<file path="config.mk">
export PLATFORM = asap7
export DESIGN_NAME = bcd_counter_display
export DESIGN_NICKNAME = d
export VERILOG_FILES = /design/src/rtl/bcd_display_pkg.sv /design/src/rtl/button_conditioner.sv /design/src/rtl/bcd_counter_display.sv
export SDC_FILE = /design/constraint.sdc
export NUM_CORES = 1
export LEC_CHECK = 0
export ABC_CLOCK_PERIOD_IN_PS = 300
export BUFFER_PORTS_ARGS = -buffer_cell BUFx3_ASAP7_75t_R
export CAP_MARGIN = 25
export CORE_UTILIZATION = 61
export CORNER = BC
export DETAILED_ROUTE_END_ITERATION = 10
export GPL_ROUTABILITY_DRIVEN = 0
export GPL_TIMING_DRIVEN = 0
export PLACE_DENSITY = 0.88
export SLEW_MARGIN = 30
export SYNTH_ARGS = -nofsm -noshare
export SYNTH_HDL_FRONTEND = slang
export SYNTH_SLANG_ARGS = --single-unit
</file>
<file path="constraint.sdc">
# times in ps, capacitances in fF
create_clock -name sysclock -period 300 [get_ports sysclock]
set_clock_uncertainty 20 [all_clocks]
set_input_delay 30 -clock sysclock [delete_from_list [all_inputs] [get_ports sysclock]]
set_output_delay 30 -clock sysclock [all_outputs]
set_load 1 [all_outputs]
</file>
<file path="src/rtl/bcd_display_pkg.sv">
// Shared constants for the BCD counter display.
// Segment codes are active-low: bit 7 = dp, bits 6..0 = g..a.
package bcd_display_pkg;

  localparam logic [7:0] SEG_0     = 8'hC0;
  localparam logic [7:0] SEG_1     = 8'hF9;
  localparam logic [7:0] SEG_2     = 8'hA4;
  localparam logic [7:0] SEG_3     = 8'hB0;
  localparam logic [7:0] SEG_4     = 8'h99;
  localparam logic [7:0] SEG_5     = 8'h92;
  localparam logic [7:0] SEG_6     = 8'h82;
  localparam logic [7:0] SEG_7     = 8'hF8;
  localparam logic [7:0] SEG_8     = 8'h80;
  localparam logic [7:0] SEG_9     = 8'h90;
  localparam logic [7:0] SEG_BLANK = 8'hFF;

  function automatic logic [7:0] seg_encode(
    input logic [3:0] d
  );
    logic [7:0] s;
    case (d)
      4'd0:    s = SEG_0;
      4'd1:    s = SEG_1;
      4'd2:    s = SEG_2;
      4'd3:    s = SEG_3;
      4'd4:    s = SEG_4;
      4'd5:    s = SEG_5;
      4'd6:    s = SEG_6;
      4'd7:    s = SEG_7;
      4'd8:    s = SEG_8;
      4'd9:    s = SEG_9;
      default: s = SEG_BLANK;
    endcase
    return s;
  endfunction

endpackage

</file>
<file path="src/rtl/button_conditioner.sv">
// Raw button -> 2-flop sync -> debounce -> one-cycle press pulse.
// Release edges produce no pulse.
module button_conditioner #(
  parameter int DEBOUNCE_CYCLES = 65536
) (
  input  logic sysclock,
  input  logic reset,
  input  logic btn_raw,
  output logic press
);

  localparam int CW = $clog2(DEBOUNCE_CYCLES);
  localparam logic [CW-1:0] TERM =
    CW'(DEBOUNCE_CYCLES - 1);

  logic          sync1;
  logic          sync2;
  logic          clean;
  logic          clean_d;
  logic [CW-1:0] stab_cnt;

  // Two-flop synchronizer for the asynchronous button.
  always_ff @(posedge sysclock or posedge reset) begin
    if (reset) begin
      sync1 <= 1'b0;
      sync2 <= 1'b0;
    end else begin
      sync1 <= btn_raw;
      sync2 <= sync1;
    end
  end

  // Accept a new level only after it has been stable long enough.
  always_ff @(posedge sysclock or posedge reset) begin
    if (reset) begin
      clean    <= 1'b0;
      stab_cnt <= '0;
    end else if (sync2 == clean) begin
      stab_cnt <= '0;
    end else if (stab_cnt == TERM) begin
      clean    <= ~clean;
      stab_cnt <= '0;
    end else begin
      stab_cnt <= stab_cnt + CW'(1);
    end
  end

  // Delayed clean level for rising-edge detection.
  always_ff @(posedge sysclock or posedge reset) begin
    if (reset) clean_d <= 1'b0;
    else       clean_d <= clean;
  end

  assign press = clean & ~clean_d;

endmodule

</file>
<file path="src/rtl/bcd_counter_display.sv">
// Up/down BCD counter driven by two buttons, shown on a
// multiplexed active-low seven-segment display.
module bcd_counter_display
  import bcd_display_pkg::*;
#(
  parameter int NUM_DIGITS      = 4,
  parameter int DEBOUNCE_CYCLES = 65536,
  parameter int SCAN_DIV        = 50000,
  parameter int BLANK_LZ        = 1
) (
  input  logic                    sysclock,
  input  logic                    reset,
  input  logic                    btn_inc_raw,
  input  logic                    btn_dec_raw,
  output logic [4*NUM_DIGITS-1:0] count_bcd,
  output logic                    wrap,
  output logic [NUM_DIGITS-1:0]   selector,
  output logic [7:0]              seg
);

  localparam int CNT_W = 4 * NUM_DIGITS;
  localparam int PW =
    (SCAN_DIV > 1) ? $clog2(SCAN_DIV) : 1;
  localparam int IW =
    (NUM_DIGITS > 1) ? $clog2(NUM_DIGITS) : 1;
  localparam logic [PW-1:0] P_TERM = PW'(SCAN_DIV - 1);
  localparam logic [IW-1:0] I_LAST = IW'(NUM_DIGITS - 1);
  localparam logic [NUM_DIGITS-1:0] SEL_RST =
    ~(NUM_DIGITS'(1));

  logic             inc_p;
  logic             dec_p;
  logic [CNT_W-1:0] count_nxt;
  logic             wrap_nxt;
  logic             carry;
  logic [3:0]       dig;
  logic [PW-1:0]    presc;
  logic [IW-1:0]    idx;
  logic [3:0]       cur;
  logic             cur_blank;
  logic             zero_above;
  logic [7:0]       seg_nxt;
  logic [NUM_DIGITS-1:0] sel_nxt;

  button_conditioner #(
    .DEBOUNCE_CYCLES(DEBOUNCE_CYCLES)
  ) u_inc (
    .sysclock(sysclock),
    .reset   (reset),
    .btn_raw (btn_inc_raw),
    .press   (inc_p)
  );

  button_conditioner #(
    .DEBOUNCE_CYCLES(DEBOUNCE_CYCLES)
  ) u_dec (
    .sysclock(sysclock),
    .reset   (reset),
    .btn_raw (btn_dec_raw),
    .press   (dec_p)
  );

  // Decimal inc/dec with ripple carry/borrow; both at once is a no-op.
  always_comb begin
    count_nxt = count_bcd;
    wrap_nxt  = 1'b0;
    carry     = 1'b1;
    dig       = '0;
    if (inc_p && !dec_p) begin
      for (int i = 0; i < NUM_DIGITS; i++) begin
        dig = count_bcd[4*i +: 4];
        if (carry) begin
          if (dig >= 4'd9) begin
            count_nxt[4*i +: 4] = 4'd0;
          end else begin
            count_nxt[4*i +: 4] = dig + 4'd1;
            carry = 1'b0;
          end
        end
      end
      wrap_nxt = carry;
    end else if (dec_p && !inc_p) begin
      for (int i = 0; i < NUM_DIGITS; i++) begin
        dig = count_bcd[4*i +: 4];
        if (carry) begin
          if (dig == 4'd0) begin
            count_nxt[4*i +: 4] = 4'd9;
          end else begin
            count_nxt[4*i +: 4] = dig - 4'd1;
            carry = 1'b0;
          end
        end
      end
      wrap_nxt = carry;
    end
  end

  // Count and wrap pulse register together.
  always_ff @(posedge sysclock or posedge reset) begin
    if (reset) begin
      count_bcd <= '0;
      wrap      <= 1'b0;
    end else begin
      count_bcd <= count_nxt;
      wrap      <= wrap_nxt;
    end
  end

  // Scan prescaler and digit index.
  always_ff @(posedge sysclock or posedge reset) begin
    if (reset) begin
      presc <= '0;
      idx   <= '0;
    end else if (presc == P_TERM) begin
      presc <= '0;
      idx   <= (idx == I_LAST) ? '0 : idx + IW'(1);
    end else begin
      presc <= presc + PW'(1);
    end
  end

  // Pick the scanned digit and decide leading-zero blanking.
  always_comb begin
    zero_above = 1'b1;
    cur        = '0;
    cur_blank  = 1'b0;
    for (int i = NUM_DIGITS - 1; i >= 0; i--) begin
      zero_above = zero_above &
        (count_bcd[4*i +: 4] == 4'd0);
      if (idx == IW'(i)) begin
        cur       = count_bcd[4*i +: 4];
        cur_blank = (BLANK_LZ != 0) && (i != 0) &&
                    zero_above;
      end
    end
    seg_nxt = cur_blank ? SEG_BLANK : seg_encode(cur);
    sel_nxt = ~(NUM_DIGITS'(1) << idx);
  end

  // Selector and segments share one register stage.
  always_ff @(posedge sysclock or posedge reset) begin
    if (reset) begin
      selector <= SEL_RST;
      seg      <= SEG_0;
    end else begin
      selector <= sel_nxt;
      seg      <= seg_nxt;
    end
  end

endmodule

</file>
==> reports/results.ini, run 1 <==
[timing]
layout_worst_path_cycle_share_pct=97.9
timing_hold_violations_final=0
max_slew_margin_pct=79.2
slew_violations=0
final.setup.tns_ps=0
tightestPinTransition_ps=66.5
unrepaired_setup_endpoints_after_global_routing=false
fmax_ghz=3.41
layout_min_cycle_time_ps=294
setup_viol_count_final=0

[synthesis]
yosys_warnings=1
yosys_register_bits=86
synth_comb_area_leader=simple AND/OR/NAND/NOR gates
netlist_top_cells_count=DFFASRHQNx1 (86), NAND2x1 (47), INVx1 (46), AND3x1 (45), BUFx2 (23)
synthesis.area_per_instance_um2=0.147
synthesis.instances=463
share_of_the_yosys_chip_area_belonging_to_registers_pct=48.0
synth_fa_ha_area_share_pct=0
yosys.area_share.xor_xnor_pct=5.67
syn-cell-area_um2=67.9
dominantRegCellSynth=DFFASRHQNx1
synth-compound-area-share_pct=14.0
synth_simple_gate_area_share_pct=26.8
ys_types=29
synth.area.top_cells=DFFASRHQNx1 (48%), NAND2x1 (6.1%), AND3x1 (5.8%), XOR2x2 (3.3%), OA211x2 (3.1%)
synth_async_sr_flop_share_pct=100
synth_area_leader_cell=DFFASRHQNx1
synthMostInstantiatedCell=DFFASRHQNx1
synth_top_cell_area_share_pct=48.0

[grt]
wire_length_of_the_first_global_routing_pass_mm=1.97
grt.overflow.total=0
global_route.usage.total_pct=9.12
largest_net_degree_at_the_start_of_global_routing=45
via_count_of_the_first_global_routing_pass=4478

[clock_network]
cts.path.max_buffers=2
htree_levels=3
postCtsSetupBuffers=0
post_cts_resized=0
sinks_on_clock_net=86
ctsRootBufferMaster=BUFx2
cts-buffers-inserted=9
cts_tree=built
cts.reportedPaths.clkPinSlew_ps=34
clock_latency_ps=51

[power_and_ir_drop]
total_switching_power_mw=0.194
power_density_relative_to_cell_area_nw_per_um2=6690
power.combinational.fraction_pct=6.9
p_int_mw=0.341
clockPowerShare_pct=44.6
power.static_leakage_nw=42.1
power.share.switching_pct=36.2
power.ir.vdd_worst_mv=3.86
p_seq_share_pct=48.5

[setup_path]
worst-setup-path-type=flop to flop
worstSetupStartpointType=flop
crit_arrival_ps=315
crit_path_max_fanout=5
setup.worst_path.end_class=flop
timing.critical_path.required_ps=321

[placed_design]
post-dp-hpwl_um=821
dp.cells=657
port-buffer-count=31

[detailed_routing]
drt_pass1_iterations=4
wl_mm=1.12
avgRoutedWirePerCell_um=1.63
detail_route.vias_per_cell=6.84
antenna_nets_post_route=0
remaining_drc_errors=0
drt_iter0_markers=91
vias=4701

[cells_and_area]
syn_to_final_growth_pct=17.9
final_cell_count_no_fill=687
drive_gt1_share_pct=29.1
antenna_cells=0
finalNetCount=610
final_core_util_pct=74.4

[floorplanning]
dieWidth_um=12.5
num_io_pins=33
rows=38
core_region_area_um2=107
start_util_pct=63.1
dieArea_um2=157
die_height_um=12.5

[run]
maxCapViolations=0

[run_status]
run_status=finished clean

[hold_path]
hp-class=input port to async pin

-- metal layers --
metal | wire length (um) | share of wire, % | track usage, %
M2 | 376 | 33 | 19.4
M3 | 607 | 54 | 19.8
M4 | 101 | 9.0 | 1.96
M5 | 37 | 3.3 | 3.27
M6 | 0 | 0 | 0
M7 | 0 | 0 | 0
-- final cells by class --
class | instances | area (um^2)
well taps | 76 | 2.22
inverters | 46 | 2.04
plain buffers | 23 | 1.68
flip-flops and latches | 86 | 32.6
tie cells | 87 | 3.81
clock buffers | 10 | 0.831
clock inverters | 6 | 1.22
multi-input cells | 307 | 31.5
fillers | 498 | 27.5
repair buffers | 46 | 4.05
-- cells by family (layout without fill, tap and decap cells) --
kind of cell,Yosys count,in the layout
simple gates,200,200
other cells,1,87
compound gates,83,83
buf+inv,69,131
flops,86,86
xor+xnor,24,24
-- final timing paths --
path	start	endpoint	slack, ps	cells after the start
min in group sysclock	u_dec.sync1	u_dec.sync2	11	1
min	reset	u_inc.clean	3	5
max reg2reg	presc[0]	presc[14]	6	6
max in group asynchronous	reset	selector[2]	188	6
max	presc[0]	presc[14]	6	6
min reg2reg	u_dec.sync1	u_dec.sync2	11	1
-- registers in the layout, indices dropped and copies added, names as in the netlist, 2 cells and up --
| signal | count |
|---|---|
| count_bcd | 16 |
| idx | 2 |
| presc | 16 |
| seg | 7 |
| selector | 4 |
| u_dec.stab_cnt | 16 |
| u_inc.stab_cnt | 16 |
-- power by group through the flow --
stage | logic, mW | registers (mW) | clock network, mW
after floorplan | 0.0270 | 0.268 | 0
after global placement | 0.0300 | 0.268 | 0
after detailed placement | 0.0322 | 0.268 | 0
after CTS | 0.0357 | 0.259 | 0.241
after global routing | 0.0396 | 0.260 | 0.254
final | 0.0369 | 0.259 | 0.239
-- placed cells by master (no fill, tap or decap), types with 19 or more instances in the layout --
master and instances:
AO21x1 19, INVx1 45, BUFx2 46, OR2x2 22
AND3x1 45, NAND2x1 47, TIEHIx1 87, NOR2x1 19
BUFx3 31, DFFASRHQNx1 86
-- through the flow --
step	hold slack (ps)	power (mW)	setup WS, ps	instance area (um^2)
2_1_floorplan	0.0282	0.295	21.1	71.6
5_1_grt	1.04	0.554	1.30	80.0
4_1_cts	0.000985	0.536	7.66	79.8
3_5_place_dp	10.3	0.300	11.6	76.9
3_3_place_gp	10.2	0.298	-37.0	76.5
6_report	3.45	0.535	6.45	80.0
-- repair_timing --
| action | CTS | global route |
|---|---|---|
| setup endpoints to repair | 0 | 0 |
| hold endpoints to repair | 44 | 2 |
| hold buffers | 12 | 2 |
-- worst max-delay path: stages, from the launching register on --
cell and delay, ps:
DFFASRHQNx1 60, OR4x1 39, OR5x1 47, OR5x1 44, OR3x2 32, XOR2x2 27
AND2x2 14
Power figures use the tool's default switching activity.
==> run 2: changes to the inputs <==
--- a/config.mk
+++ b/config.mk
@@ -5,11 +5,12 @@
 export SDC_FILE = /design/constraint.sdc
 export NUM_CORES = 1
 export LEC_CHECK = 0
-export ABC_CLOCK_PERIOD_IN_PS = 300
+export ABC_CLOCK_PERIOD_IN_PS = 340
 export BUFFER_PORTS_ARGS = -buffer_cell BUFx3_ASAP7_75t_R
 export CAP_MARGIN = 25
-export CORE_UTILIZATION = 61
+export CORE_UTILIZATION = 66
 export CORNER = BC
+export CTS_CLUSTER_SIZE = 14
 export DETAILED_ROUTE_END_ITERATION = 10
 export GPL_ROUTABILITY_DRIVEN = 0
 export GPL_TIMING_DRIVEN = 0
==> constraint.sdc (replaced) <==
# times in ps, capacitances in fF
create_clock -name sysclock -period 340 [get_ports sysclock]
set_clock_uncertainty 20 [all_clocks]
set_input_delay 34 -clock sysclock [delete_from_list [all_inputs] [get_ports sysclock]]
set_output_delay 34 -clock sysclock [all_outputs]
set_load 1 [all_outputs]
==> reports/results.ini, run 2 (synthesis gave the netlist of run 1 again) <==
[run_status]
run_status=finished clean

[hold_path]
holdCritStartpoint=btn_dec_raw
hold_depth=5
timing.hold.worst_endpoint=u_dec.sync1
hp-class=input port to flop

[timing]
unrepaired_setup_endpoints_after_global_routing=false
max_slew_margin_pct=78.9
final.setup.tns_ps=0
worst_hold_slack_ps=7.41
setup_viol_count_final=0
slew_violations=0
tightestPinTransition_ps=67.4
layout_min_cycle_time_ps=296
fmax_ghz=3.38
layout_worst_path_cycle_share_pct=87.0
timing_hold_violations_final=0

[power_and_ir_drop]
power.ir.vdd_worst_mv=2.79
power.static_leakage_nw=42.5
power_density_relative_to_cell_area_nw_per_um2=6120
power_mw=0.488

[floorplanning]
start_util_pct=67.3
dieWidth_um=12.1
core_region_area_um2=101
die_height_um=12.1
dieArea_um2=147
rows=37
num_io_pins=33

[clock_network]
post_cts_resized=0
ctsRootBufferMaster=BUFx2
cts_tree=built
sinks_on_clock_net=86
cts-buffers-inserted=9
cts.reportedPaths.clkPinSlew_ps=32
cts.path.max_buffers=2
clock_latency_ps=49
htree_levels=3

[grt]
largest_net_degree_at_the_start_of_global_routing=38
grt.overflow.total=0
wire_length_of_the_first_global_routing_pass_mm=1.95
global_route.usage.total_pct=9.79
via_count_of_the_first_global_routing_pass=4438

[detailed_routing]
routed.top_layer=M5
detail_route.vias_per_cell=6.88
dr_wl_m4_um=98
route.layer.m2.wl_um=377
drt_iter0_markers=115
avgRoutedWirePerCell_um=1.68
route.m3.wl_um=647
remaining_drc_errors=0
drt_pass1_iterations=4
vias=4709
antenna_nets_post_route=0
wl_mm=1.15

[placed_design]
port-buffer-count=31
post-dp-hpwl_um=835
placedInstanceArea_um2=77.2

[cells_and_area]
syn_to_final_growth_pct=17.7
fin_area_um2=79.8
final_core_util_pct=79.1
layout.cells.most_common=TIEHIx1
finalNetCount=609
final_cell_mix=TIEHIx1 (87), DFFASRHQNx1 (86), NAND2x1 (47)
antenna_cells=0
final.fill_count=483
drive_gt1_share_pct=29.0

[setup_path]
rr_startpoint=presc[0]
cp_common_cell=OR5x1
worstSetupStartpointType=flop
regToRegSetupSlack_ps=44
crit_path_max_fanout=5
reg2reg_to=presc[14]
critical_path_depth=6
path_buf_inv=0
crit_arrival_ps=311
timing.critical_path.slowest_stage_cell=DFFASRHQNx1
rr_worst_depth=6
crit_family=simple AND/OR/NAND/NOR gates
path_cells=OR4x1 > OR5x1 > OR5x1 > OR3x2 > XOR2x2 > AND2x2
timing.critical_path.required_ps=355
worst-setup-path-type=flop to flop
setup.worst_path.end_class=flop
timing.critical_path.slowest_cell_delay_ps=59

[run]
maxCapViolations=0

==> run 2: report_power, final <==
group          internal, mW  total (mW)  switching (mW)
Combinational        0.0116      0.0337          0.0220
Sequential            0.225       0.229         0.00366
Clock                0.0930       0.226           0.133
Total                 0.330       0.488           0.158
==> run 2: worst reg2reg max path: cells and delay by family (launching register included) <==
kind,cells,stage delay [ps]
DFF,1,59
and+or+nand+nor,5,178
xor gates and xnor gates,1,26
==> run 2: cell type report <==
class | count | area, um^2 | area share, %
buffer | 23 | 1.68 | 2.10
clock buffer | 13 | 1.31 | 1.64
clock inverter | 3 | 0.496 | 0.621
inverter | 46 | 2.04 | 2.56
multi-input combinational | 307 | 31.5 | 39.5
sequential | 86 | 32.6 | 40.8
tap | 74 | 2.16 | 2.70
tie | 87 | 3.81 | 4.77
timing repair buffer | 45 | 4.23 | 5.30
==> run 2: layer usage <==
layer  global-route usage (%)  vias up
M7                          0        -
M6                          0        0
M5                       3.09        0
M4                       1.91       33
M3                       21.9      287
M2                       20.8     2603
M1                          -     1786
==> run 2: worst max path at each step <==
stage               startpoint           to  slack, ps
finish                presc[0]    presc[14]         44
global route          presc[0]    presc[14]         40
CTS                   presc[0]    presc[14]         46
detailed placement    presc[0]    presc[14]         50
global placement         reset  selector[3]          1
floorplan                reset       seg[6]         57
==> run 2: through the flow <==
step                instances  worst slack [ps]
floorplan                 549              57.1
global placement          654              1.40
detailed placement        656              50.3
CTS                       684              45.6
global route              684              39.7
finish                    684              44.4
==> run 2: what timing repair did <==
item                      in CTS  in global routing
setup buffers                  0                  0
hold buffers                  12                  0
hold endpoints to repair      35                  0
==> run 3: changes to the inputs <==
--- a/config.mk
+++ b/config.mk
@@ -6,15 +6,15 @@
 export NUM_CORES = 1
 export LEC_CHECK = 0
 export ABC_CLOCK_PERIOD_IN_PS = 340
-export BUFFER_PORTS_ARGS = -buffer_cell BUFx3_ASAP7_75t_R
 export CAP_MARGIN = 25
 export CORE_UTILIZATION = 66
 export CORNER = BC
 export CTS_CLUSTER_SIZE = 14
 export DETAILED_ROUTE_END_ITERATION = 10
+export DONT_BUFFER_PORTS = 1
 export GPL_ROUTABILITY_DRIVEN = 0
 export GPL_TIMING_DRIVEN = 0
-export PLACE_DENSITY = 0.88
+export PLACE_DENSITY = 0.82
 export SLEW_MARGIN = 30
 export SYNTH_ARGS = -nofsm -noshare
 export SYNTH_HDL_FRONTEND = slang
==> reports/results.ini, run 3 (synthesis gave the netlist of run 1 again) <==
[run_status]
run_status=finished clean

[placed_design]
post-dp-hpwl_um=796
port-buffer-count=0

[floorplanning]
die_height_um=12.1
rows=37
start_util_pct=67.3
dieWidth_um=12.1
dieArea_um2=147
num_io_pins=33
core_region_area_um2=101

[clock_network]
cts_tree=built
clock_latency_ps=48
sinks_on_clock_net=86
cts.reportedPaths.clkPinSlew_ps=30
ctsRootBufferMaster=BUFx2
post_cts_resized=0
cts-buffers-inserted=9
cts.path.max_buffers=2
htree_levels=3

[grt]
wire_length_of_the_first_global_routing_pass_mm=1.89
global_route.usage.total_pct=9.49
via_count_of_the_first_global_routing_pass=4226
grt.overflow.total=0
largest_net_degree_at_the_start_of_global_routing=47

[power_and_ir_drop]
p_int_mw=0.315
power.share.switching_pct=32.3
power.ir.vdd_worst_mv=3.51
p_seq_share_pct=49.2
power_density_relative_to_cell_area_nw_per_um2=6080
power.combinational.fraction_pct=6.8
total_switching_power_mw=0.150
power.static_leakage_nw=38.7
clockPowerShare_pct=44.1

[detailed_routing]
vias=4549
avgRoutedWirePerCell_um=1.71
drt_pass1_iterations=3
antenna_nets_post_route=0
remaining_drc_errors=0
wl_mm=1.12
drt_iter0_markers=127
detail_route.vias_per_cell=6.97

[setup_path]
crit_family=simple AND/OR/NAND/NOR gates
crit_path_max_fanout=5
path_buf_inv=0
crit_arrival_ps=315
timing.critical_path.slowest_cell_delay_ps=60
cp_common_cell=OR5x1
setup.worst_path.end_class=flop
worst-setup-path-type=flop to flop
path_cells=OR4x1 > OR5x1 > OR5x1 > OR3x2 > XOR2x2 > AND2x2
worstSetupStartpointType=flop
timing.critical_path.required_ps=355
timing.critical_path.slowest_stage_cell=DFFASRHQNx1

[cells_and_area]
syn_to_final_growth_pct=12.8
antenna_cells=0
drive_gt1_share_pct=25.2
finalNetCount=579
layout.cells.most_common=TIEHIx1
final_cell_mix=TIEHIx1 (87), DFFASRHQNx1 (86), BUFx2 (48), NAND2x1 (47)

[timing]
setup_viol_count_final=0
tightestPinTransition_ps=136
slew_violations=0
unrepaired_setup_endpoints_after_global_routing=false
layout_min_cycle_time_ps=300
final.setup.tns_ps=0
layout_worst_path_cycle_share_pct=88.2
fmax_ghz=3.33
worst_hold_slack_ps=3.27
timing_hold_violations_final=0
max_slew_margin_pct=57.5

[hold_path]
hp-class=input port to async pin

[run]
maxCapViolations=0

-- run 3: cell count changes in the layout (fill, tap and decap cells not counted), sizes merged --
cell | previous run | this run
BUF | 81 | 51
CKINVDC | 1 | 0
-- run 3: routing by layer --
layer	up-vias	global-route usage [%]	wire (um)
M1	1725	-	-
M2	2532	21.1	395
M3	265	20.3	590
M4	27	2.61	104
M5	0	2.50	25
M6	0	0	0
M7	-	0	0
-- run 3: area by class of cell --
type                    instances  area, um^2
clock inverters                 2       0.175
multi-input cells             307        31.5
inverters                      46        2.04
well taps                      74        2.16
fillers                       498        24.3
repair buffers                 15        1.34
tie cells                      87        3.81
flip-flops and latches         86        32.6
clock buffers                  13        1.21
plain buffers                  23        1.68
-- run 3: worst paths after layout --
path	startpoint	end	slack [ps]	cells after the start
worst min register to register	u_dec.sync1	u_dec.sync2	13	1
worst max-delay path	presc[0]	presc[14]	40	6
worst max register to register	presc[0]	presc[14]	40	6
min in group sysclock	btn_dec_raw	u_dec.sync1	9	5
max in group asynchronous	reset	selector[3]	205	5
worst min-delay path	reset	u_dec.stab_cnt[5]	3	5
-- run 3: power by group through the flow --
| stage | Clock, mW | Combinational [mW] | Sequential (mW) |
|---|---|---|---|
| after floorplan | 0 | 0.0238 | 0.236 |
| after CTS | 0.208 | 0.0311 | 0.229 |
| final | 0.205 | 0.0316 | 0.229 |
| after global routing | 0.220 | 0.0337 | 0.229 |
| after global placement | 0 | 0.0254 | 0.237 |
| after detailed placement | 0 | 0.0275 | 0.236 |
-- run 3: what timing repair did --
action / in CTS / in global routing
setup buffers: 0 / 0
hold buffers: 14 / 0
endpoints found under the setup margin: 0 / 0
endpoints found under the hold margin: 42 / 0
-- run 3: worst min-delay path, stage by stage --
cell	delay (ps)
BUFx2	10
BUFx2	12
BUFx2	14
INVx3	6
BUFx16f	15
-- run 3: through the flow --
step	area (um^2)	setup WS, ps	std cells	total power [mW]	utilization [%]
after global routing	76.5	34.7	653	0.483	75.9
final	76.5	40.0	653	0.465	75.9
after CTS	76.5	41.8	653	0.468	75.9
after global placement	73.8	8.76	623	0.262	73.1
after floorplan	71.6	57.1	549	0.260	-
after detailed placement	74.1	48.8	624	0.264	73.5
